==> src/rtl/alu_sequencer_if.sv <==
// Command and ALU-side signal bundle for alu_sequencer.
// slave is the sequencer; master is the requester plus the ALU.
interface alu_sequencer_if;
    logic        iValid;
    logic        oReady;
    logic [1:0]  iCmd;
    logic [31:0] iA;
    logic [31:0] iB;
    logic [3:0]  oOP;
    logic [31:0] oAluA;
    logic [31:0] oAluB;
    logic [31:0] iAluC;
    logic        iAluNEG;
    logic        iAluZERO;
    logic        oDone;
    logic [31:0] oResult;
    logic        oFlagN;
    logic        oFlagZ;

    modport slave (
        input  iValid, iCmd, iA, iB,
        input  iAluC, iAluNEG, iAluZERO,
        output oReady, oOP, oAluA, oAluB,
        output oDone, oResult, oFlagN, oFlagZ
    );

    modport master (
        output iValid, iCmd, iA, iB,
        output iAluC, iAluNEG, iAluZERO,
        input  oReady, oOP, oAluA, oAluB,
        input  oDone, oResult, oFlagN, oFlagZ
    );
endinterface

==> src/rtl/alu_sequencer.sv <==
// Command front-end for the 32-bit ALU: ADD/SUB/CMP in one step,
// MUL as 32 shift-and-add steps through the same ALU adder.
module alu_sequencer (
    input  logic              iClk,
    input  logic              iRstN,
    alu_sequencer_if.slave    bus
);

    typedef enum logic [1:0] {
        IDLE = 2'd0,
        EXEC = 2'd1,
        MUL  = 2'd2
    } state_e;

    localparam logic [1:0] CMD_ADD = 2'b00;
    localparam logic [1:0] CMD_SUB = 2'b01;
    localparam logic [1:0] CMD_CMP = 2'b10;
    localparam logic [1:0] CMD_MUL = 2'b11;

    localparam logic [3:0] OP_ADD = 4'b0000;
    localparam logic [3:0] OP_SUB = 4'b0001;

    state_e      state_q, state_d;
    logic [1:0]  cmd_q, cmd_d;
    // In MUL these hold the shifting multiplicand and multiplier.
    logic [31:0] opa_q, opa_d;
    logic [31:0] opb_q, opb_d;
    logic [31:0] acc_q, acc_d;
    logic [4:0]  cnt_q, cnt_d;
    logic        done_q, done_d;
    logic [31:0] result_q, result_d;
    logic        flag_n_q, flag_n_d;
    logic        flag_z_q, flag_z_d;

    logic        accept;

    assign accept = bus.iValid && (state_q == IDLE);

    assign bus.oReady  = (state_q == IDLE);
    assign bus.oDone   = done_q;
    assign bus.oResult = result_q;
    assign bus.oFlagN  = flag_n_q;
    assign bus.oFlagZ  = flag_z_q;

    always_comb begin
        bus.oOP   = OP_ADD;
        bus.oAluA = '0;
        bus.oAluB = '0;
        unique case (state_q)
            EXEC: begin
                bus.oOP   = (cmd_q == CMD_ADD) ? OP_ADD : OP_SUB;
                bus.oAluA = opa_q;
                bus.oAluB = opb_q;
            end
            MUL: begin
                bus.oOP   = OP_ADD;
                bus.oAluA = acc_q;
                bus.oAluB = opb_q[0] ? opa_q : '0;
            end
            default: begin
                bus.oOP   = OP_ADD;
                bus.oAluA = '0;
                bus.oAluB = '0;
            end
        endcase
    end

    always_comb begin
        state_d  = state_q;
        cmd_d    = cmd_q;
        opa_d    = opa_q;
        opb_d    = opb_q;
        acc_d    = acc_q;
        cnt_d    = cnt_q;
        done_d   = 1'b0;
        result_d = result_q;
        flag_n_d = flag_n_q;
        flag_z_d = flag_z_q;

        unique case (state_q)
            IDLE: begin
                if (accept) begin
                    cmd_d = bus.iCmd;
                    opa_d = bus.iA;
                    opb_d = bus.iB;
                    if (bus.iCmd == CMD_MUL) begin
                        state_d = MUL;
                        acc_d   = '0;
                        cnt_d   = '0;
                    end else begin
                        state_d = EXEC;
                    end
                end
            end
            EXEC: begin
                if (cmd_q != CMD_CMP) begin
                    result_d = bus.iAluC;
                end
                flag_n_d = bus.iAluNEG;
                flag_z_d = bus.iAluZERO;
                done_d   = 1'b1;
                state_d  = IDLE;
            end
            MUL: begin
                acc_d = bus.iAluC;
                opa_d = opa_q << 1;
                opb_d = opb_q >> 1;
                cnt_d = cnt_q + 5'd1;
                // No early exit: every MUL takes all 32 steps.
                if (cnt_q == 5'd31) begin
                    result_d = bus.iAluC;
                    flag_n_d = bus.iAluNEG;
                    flag_z_d = bus.iAluZERO;
                    done_d   = 1'b1;
                    state_d  = IDLE;
                end
            end
            default: begin
                state_d = IDLE;
            end
        endcase
    end

    always_ff @(posedge iClk or negedge iRstN) begin
        if (!iRstN) begin
            state_q  <= IDLE;
            cmd_q    <= CMD_ADD;
            opa_q    <= '0;
            opb_q    <= '0;
            acc_q    <= '0;
            cnt_q    <= '0;
            done_q   <= 1'b0;
            result_q <= '0;
            flag_n_q <= 1'b0;
            flag_z_q <= 1'b0;
        end else begin
            state_q  <= state_d;
            cmd_q    <= cmd_d;
            opa_q    <= opa_d;
            opb_q    <= opb_d;
            acc_q    <= acc_d;
            cnt_q    <= cnt_d;
            done_q   <= done_d;
            result_q <= result_d;
            flag_n_q <= flag_n_d;
            flag_z_q <= flag_z_d;
        end
    end

endmodule

==> src/flat_wrapper.sv <==
// flat-port wrapper written by rule: the top's interface ports become plain ports
module alu_sequencer_flat 
  (iClk, iRstN, bus_iValid, bus_iCmd, bus_iA, bus_iB, bus_iAluC, bus_iAluNEG, bus_iAluZERO, bus_oReady, bus_oOP, bus_oAluA, bus_oAluB, bus_oDone, bus_oResult, bus_oFlagN, bus_oFlagZ);
  alu_sequencer_if bus_i ();
  input  logic iClk;
  input  logic iRstN;
  input wire logic [$bits(bus_i.iValid)-1:0] bus_iValid;
  input wire logic [$bits(bus_i.iCmd)-1:0] bus_iCmd;
  input wire logic [$bits(bus_i.iA)-1:0] bus_iA;
  input wire logic [$bits(bus_i.iB)-1:0] bus_iB;
  input wire logic [$bits(bus_i.iAluC)-1:0] bus_iAluC;
  input wire logic [$bits(bus_i.iAluNEG)-1:0] bus_iAluNEG;
  input wire logic [$bits(bus_i.iAluZERO)-1:0] bus_iAluZERO;
  output wire logic [$bits(bus_i.oReady)-1:0] bus_oReady;
  output wire logic [$bits(bus_i.oOP)-1:0] bus_oOP;
  output wire logic [$bits(bus_i.oAluA)-1:0] bus_oAluA;
  output wire logic [$bits(bus_i.oAluB)-1:0] bus_oAluB;
  output wire logic [$bits(bus_i.oDone)-1:0] bus_oDone;
  output wire logic [$bits(bus_i.oResult)-1:0] bus_oResult;
  output wire logic [$bits(bus_i.oFlagN)-1:0] bus_oFlagN;
  output wire logic [$bits(bus_i.oFlagZ)-1:0] bus_oFlagZ;
  assign bus_i.iValid = bus_iValid;
  assign bus_i.iCmd = bus_iCmd;
  assign bus_i.iA = bus_iA;
  assign bus_i.iB = bus_iB;
  assign bus_i.iAluC = bus_iAluC;
  assign bus_i.iAluNEG = bus_iAluNEG;
  assign bus_i.iAluZERO = bus_iAluZERO;
  assign bus_oReady = bus_i.oReady;
  assign bus_oOP = bus_i.oOP;
  assign bus_oAluA = bus_i.oAluA;
  assign bus_oAluB = bus_i.oAluB;
  assign bus_oDone = bus_i.oDone;
  assign bus_oResult = bus_i.oResult;
  assign bus_oFlagN = bus_i.oFlagN;
  assign bus_oFlagZ = bus_i.oFlagZ;
  alu_sequencer u_core (.iClk(iClk), .iRstN(iRstN), .bus(bus_i));
endmodule
==> config.mk <==
export PLATFORM = ihp-sg13g2
export DESIGN_NAME = alu_sequencer_flat
export DESIGN_NICKNAME = d
export VERILOG_FILES = /design/src/rtl/alu_sequencer_if.sv /design/src/rtl/alu_sequencer.sv /design/src/flat_wrapper.sv
export SDC_FILE = /design/constraint.sdc
export NUM_CORES = 1
export LEC_CHECK = 0
export CORE_AREA = 25 25 184 187
export DETAILED_ROUTE_END_ITERATION = 8
export DIE_AREA = 0 0 209 212
export DONT_BUFFER_PORTS = 1
export PLACE_DENSITY_LB_ADDON = 0.15
export SETUP_SLACK_MARGIN = 0.05
export SLEW_MARGIN = 10
export SYNTH_ARGS = -nofsm -noshare
export SYNTH_HDL_FRONTEND = slang
export SYNTH_SLANG_ARGS = --single-unit
==> constraint.sdc <==
create_clock -name iClk -period 1.1 [get_ports iClk]
set_clock_uncertainty 0.15 [all_clocks]
set_input_delay 0.11 -clock iClk [delete_from_list [all_inputs] [get_ports iClk]]
set_output_delay 0.11 -clock iClk [all_outputs]
set_load 0.05 [all_outputs]
==> results by group, run 1 <==
Status
  – Status: finished, violations left
  – Violated checks: hold timing, fanout limit, setup timing

Route
  – ANT nets after route: 0
  – Drt wl/cell: around 37 um
  – Vias per inst: 6.42
  – WL Metal2: 17.1 mm
  – # DRC: 0
  – WL Metal4: 723 um
  – Vias: between 5000 and 6000
  – Iter 0 DRT Violations: 286
  – Metal3 wire length: approximately 14 mm
  – Routed WL: roughly 32 mm
  – First drt pass iteration count: 4

Worst setup path
  – Crit Path Category: reg -> out
  – Worst setup SP type: register
  – Crit path DAT: ~1.3 ns
  – Critical path peak fanout: 8
  – Data required time at the worst endpoint: between 0.8 and 0.9 ns
  – Critical path capture point type: primary output

Synthesis
  – Post-synth top flop: dfrbpq_1
  – Mapped cell area: 12400 um2
  – Xor and xnor area share after synthesis: 0%
  – Compound-cell area share of the yosys netlist: roughly a tenth
  – Largest family of logic cells by synthesized area: multiplexers
  – Synth top area cells: dfrbpq_1 (55%), mux2_1 (24%), a22oi_1 (8.6%)
  – Post-synthesis register bit count: 140
  – Distinct cell type count after synthesis: 26
  – Yosys warnings: 1
  – Mux cell area share after synthesis: between 20% and 30%
  – Syn Area/Cell: approximately 21 um2
  – Area leader, netlist: dfrbpq_1
  – Simple-Gate Fraction of Synth Area: about 2.3%
  – Post-Synthesis Cells: 590
  – Post-synth top area share: between 50% and 60%
  – Register area share after synthesis: between 50 and 60%

Place
  – DP HPWL: ~22 mm
  – GPL Wtd Cong: 0.566
  – Pre-CTS WS: -0.268 ns
  – Number of port buffers: 0

STA
  – Setup-failing EPs final: between 150 and 200
  – Fin crit share: 146%
  – Worst slew pin tran: between 0.2 and 0.25 ns
  – Final worst slack: -0.504 ns
  – Fmax: 623 MHz
  – Worst Hold Slack: -0.298 ns
  – Unrepaired setup endpoints after global routing: true
  – Hold Fails Final Rpt: 140
  – Max-fanout violation count: 1
  – Fin crit period: 1.60 ns
  – Pins Over Slew Limit: 0
  – Slew headroom: about nine tenths

GRT
  – Initial antenna violation count: 0
  – Global-route total usage across every layer: 9.21%
  – Total gr overflow: 0
  – Vias in the first global route: ~6000
  – Largest net degree at the start of global routing: approximately 140
  – First-pass GRT wire length: about 46 mm

Pwr
  – Lkg Pwr: approximately 650 nW
  – VDD IR-drop max: ~16000 uV
  – Pwr Density: roughly 1500 nW/um2
  – Total power: 0.0277 W

Clocking
  – Worst-path clk slew: about 0.030 ns
  – TritonCTS buffer count: a little under 50
  – Clock Latency Late Sink: 0.37 ns
  – Clock root buffer: buf_8
  – Sink Count: 140
  – H-tree depth: 5
  – Post-CTS Hold Buffers: 101
  – TritonCTS clock tree: built
  – Clock Path Buffers: 3

Die
  – Die Ht: between 200 and 250 um
  – Well Taps: 0
  – Die width: ~210 um
  – Initial core utilization: roughly 49%
  – I/O pin count: about 210
  – Overall die area: 44300 um2
  – FP Rows: 42
  – Core ar.: between 20000 and 30000 um2

Worst hold path
  – Min-delay worst type: in -> async

Cells and area
  – Nets: ~960
  – Most frequent cells in the layout: mux2_1 (161), dfrbpq_1 (137), dlygate4sd3_1 (101)
  – Antenna Cells: 0
  – Layout area overhead: 51.1%
  – Commonest non-fill, non-tap cell in the layout: mux2_1
  – Final cell utilization of the core: 74.3%
  – Share of layout cells above drive strength 1: between 20% and 30%

Run
  – Max-Cap Viols: 0
sequential cells by signal (all words and copies together) (netlist names):
name	flops
u_core.acc_q	32
u_core.bus.oDone	1
u_core.bus.oFlagN	1
u_core.bus.oFlagZ	1
u_core.bus.oResult	32
u_core.cmd_q	2
u_core.cnt_q	5
u_core.opa_q	32
u_core.opb_q	32
u_core.state_q	2
critical path, cell delays in order, from the launching register on:
cell and delay, ns:
dfrbpq_2 0.18, buf_1 0.06, buf_2 0.09, nor2b_2 0.05, buf_8 0.09, buf_16 0.08, buf_16 0.07, buf_16 0.07
a22oi_1 0.16, inv_4 0.12
cells by family (layout without fill, tap and decap cells):
| group | Yosys count | after routing |
|---|---|---|
| muxes | 161 | 161 |
| buffers and inverters | 149 | 421 |
| DFF | 140 | 140 |
| AOI/OAI and AO/OA | 109 | 109 |
| and+or+nand+nor | 30 | 30 |
| other | 1 | 3 |
final timing paths:
| check | cells after the start | slack [ns] | from | end |
|---|---|---|---|---|
| worst max register to register | 10 | -0.21 | u_core.state_q[1] | u_core.bus.oResult[14] |
| worst min register to register | 2 | 0.15 | u_core.acc_q[31] | u_core.acc_q[31] |
| worst min-delay path | 0 | -0.30 | iRstN | u_core.acc_q[8] |
| max in group asynchronous | 0 | 1.00 | iRstN | u_core.opa_q[0] |
| min in group iClk | 2 | 0.09 | bus_iAluZERO | u_core.bus.oFlagZ |
| worst max-delay path | 9 | -0.50 | u_core.state_q[1] | bus_oAluB[6] |
Yosys cell counts, types with 3 or more instances:
cell	instances
nand2b_1	3
buf_1	6
inv_1	101
buf_4	10
nand2_1	4
a22oi_1	98
buf_2	27
and2_1	3
o21ai_1	8
mux2_1	161
nor2_1	4
nor2b_1	3
buf_8	4
nand3_1	4
dfrbpq_1	140
repair_timing:
action | 4_1_cts | 5_1_grt
endpoints found under the setup margin | 217 | 239
endpoints found under the hold margin | 276 | 74
setup buffers | 32 | 17
pin swaps | 41 | 22
resized for setup | 93 | 99
routing by layer:
layer   up-vias  GRT usage [%]  part of all wire [%]
Metal1     2722              -                     -
Metal2     2691           22.7                    53
Metal3      130           14.9                    44
Metal4        0          0.138                   2.3
Metal5        -              0                     0
through the flow:
| stage | hold WS [ns] | cell area, um2 | setup TNS, ns | cells |
|---|---|---|---|---|
| after global routing | -0.281 | 18700 | -55.27 | 864 |
| after global placement | 0.0866 | 13700 | -16.16 | 668 |
| after detailed placement | 0.0893 | 13700 | -20.62 | 669 |
| after floorplan | 0.0570 | 12800 | -1.58 | 592 |
| final | -0.298 | 18700 | -44.00 | 864 |
| after CTS | -0.265 | 18000 | -52.10 | 855 |
report_power, final:
part	internal [W]	switching, W
Clock	0.00434	0.00186
Sequential	0.0102	0.00123
Combinational	0.00485	0.00517
Total	0.0194	0.00825
cell type report:
class,count,area (um2)
timing repair buffer,259,5000
clock inverter,12,65.3
tie,3,21.8
clock buffer,49,1500
sequential,140,6860
multi-input combinational,300,4420
inverter,101,804
fill,902,6460
No activity file was read; power rests on OpenSTA's default activity.
==> inputs of run 2 (changes only) <==
Settings changed: CORE_AREA 25 25 184 187 to 25 25 192 195, DIE_AREA 0 0 209 212 to 0 0 217 220.
==> results by group, run 2 (synthesis results as in run 1) <==
Worst setup path
  – Delay-heaviest family, CP: buffers and inverters
  – Crit path DAT: 1.29 ns
  – Critical path peak fanout: 8
  – Buf+Inv Stages, Crit Path: 4
  – Data required time at the worst endpoint: ~0.84 ns
  – Critical path capture point type: primary output
  – Crit-path cells: nor2b_2, buf_2, and2_2, buf_8, buf_2, a22oi_1, inv_4
  – Slowest CP cell: dfrbpq_2
  – Worst setup SP type: register
  – CP peak stage delay: 0.20 ns
  – Crit Path Category: reg -> out
  – Worst path most repeated cell: buf_2

Route
  – Iter 0 DRT Violations: 338
  – Vias: roughly 5600
  – Drt wl/cell: approximately 36 um
  – Routed WL: about 32 mm
  – # DRC: 0
  – Vias per inst: between 6 and 7
  – ANT nets after route: 0
  – First drt pass iteration count: 4

Run
  – Max-Cap Viols: 0

Clocking
  – Sink Count: 140
  – Worst-path clk slew: roughly 0.020 ns
  – H-tree depth: 5
  – TritonCTS clock tree: built
  – Post-CTS Hold Buffers: between 100 and 150
  – Clock Latency Late Sink: 0.37 ns
  – Clock Path Buffers: 3
  – TritonCTS buffer count: 49
  – Clock root buffer: buf_8

Pwr
  – Lkg Pwr: 795 nW
  – VDD IR-drop max: 27300 uV
  – Total power: 0.0277 W
  – Pwr Density: around 1500 nW/um2

Die
  – Well Taps: 0
  – I/O pin count: roughly 210
  – Die width: 217 um
  – Initial core utilization: roughly 45%
  – Die Ht: 220 um
  – FP Rows: 44
  – Core ar.: roughly 28000 um2
  – Overall die area: approximately 48000 um2

Cells and area
  – Antenna Cells: 0
  – Share of layout cells above drive strength 1: between 20% and 30%
  – Nets: a little under 1000
  – Layout area overhead: 52.3%
  – Commonest non-fill, non-tap cell in the layout: mux2_1
  – Most frequent cells in the layout: mux2_1 (161), dfrbpq_1 (137), dlygate4sd3_1 (102)
  – Finished Cell Area: about 19000 um2

STA
  – Hold Fails Final Rpt: between 100 and 150
  – Unrepaired setup endpoints after global routing: true
  – Fmax: between 600 and 700 MHz
  – Worst slew pin tran: ~0.22 ns
  – Setup-failing EPs final: 201
  – Fin Setup TNS: -64.50 ns
  – Slew headroom: roughly 91%
  – Pins Over Slew Limit: 0
  – Fin crit period: roughly 1.5 ns
  – Worst Hold Slack: -0.293 ns
  – Max-fanout violation count: 1
  – Final worst slack: -0.449 ns
  – Fin crit share: 141%

Place
  – DP HPWL: about 22 mm
  – Placed cell area: ~14000 um2
  – GPL Wtd Cong: 0.543
  – Pre-CTS WS: -0.160 ns
  – Number of port buffers: 0

Worst hold path
  – Min-delay worst type: in -> async

GRT
  – Total gr overflow: 0
  – Largest net degree at the start of global routing: between 100 and 150
  – Global-route total usage across every layer: under 10%
  – Vias in the first global route: approximately 6000
  – First-pass GRT wire length: approximately 46 mm
  – Initial antenna violation count: 0

Status
  – Violated checks: hold timing, fanout limit, setup timing
  – Status: finished, violations left
==> run 2: report_power, final <==
part           internal, W  switching, W  total, W
clock network      0.00435       0.00184   0.00619
registers           0.0102       0.00119    0.0114
logic              0.00494       0.00513    0.0101
==> run 2: area by class of cell <==
type	count	area, um2
fill	1146	8870
sequential	140	6860
timing repair buffer	281	5130
multi-input combinational	300	4420
clock buffer	50	1510
inverter	101	822
clock inverter	12	65.3
tie	3	21.8
==> run 2: metal layers <==
| layer | global-route usage (%) | wire [um] | up-vias |
|---|---|---|---|
| Metal1 | - | - | 2759 |
| Metal2 | 20.9 | 16700 | 2750 |
| Metal3 | 13.6 | 14100 | 137 |
| Metal4 | 0.314 | 889 | 3 |
| Metal5 | 0 | 25 | - |
==> run 2: stage by stage <==
stage	instances	utilization, %
after floorplan	592	-
after global placement	674	49.0
after detailed placement	674	49.0
after CTS	861	64.4
after global routing	887	68.0
final	887	68.0
==> run 2: final timing paths <==
kind,start,to,slack [ns],depth (start not counted)
max reg2reg,u_core.state_q[1],u_core.bus.oResult[11],-0.38,10
max,u_core.state_q[1],bus_oAluB[5],-0.45,7
min in group iClk,bus_iAluZERO,u_core.bus.oFlagZ,0.10,2
min reg2reg,u_core.acc_q[0],u_core.acc_q[0],0.15,2
max in group asynchronous,iRstN,u_core.opa_q[23],0.98,0
min,iRstN,u_core.bus.oResult[7],-0.29,0
==> run 2: repair_timing <==
action,4_1_cts,5_1_grt
gates resized for setup,102,117
setup endpoints to repair,217,240
hold endpoints to repair,275,113
setup buffers,26,26
pin swaps,14,51
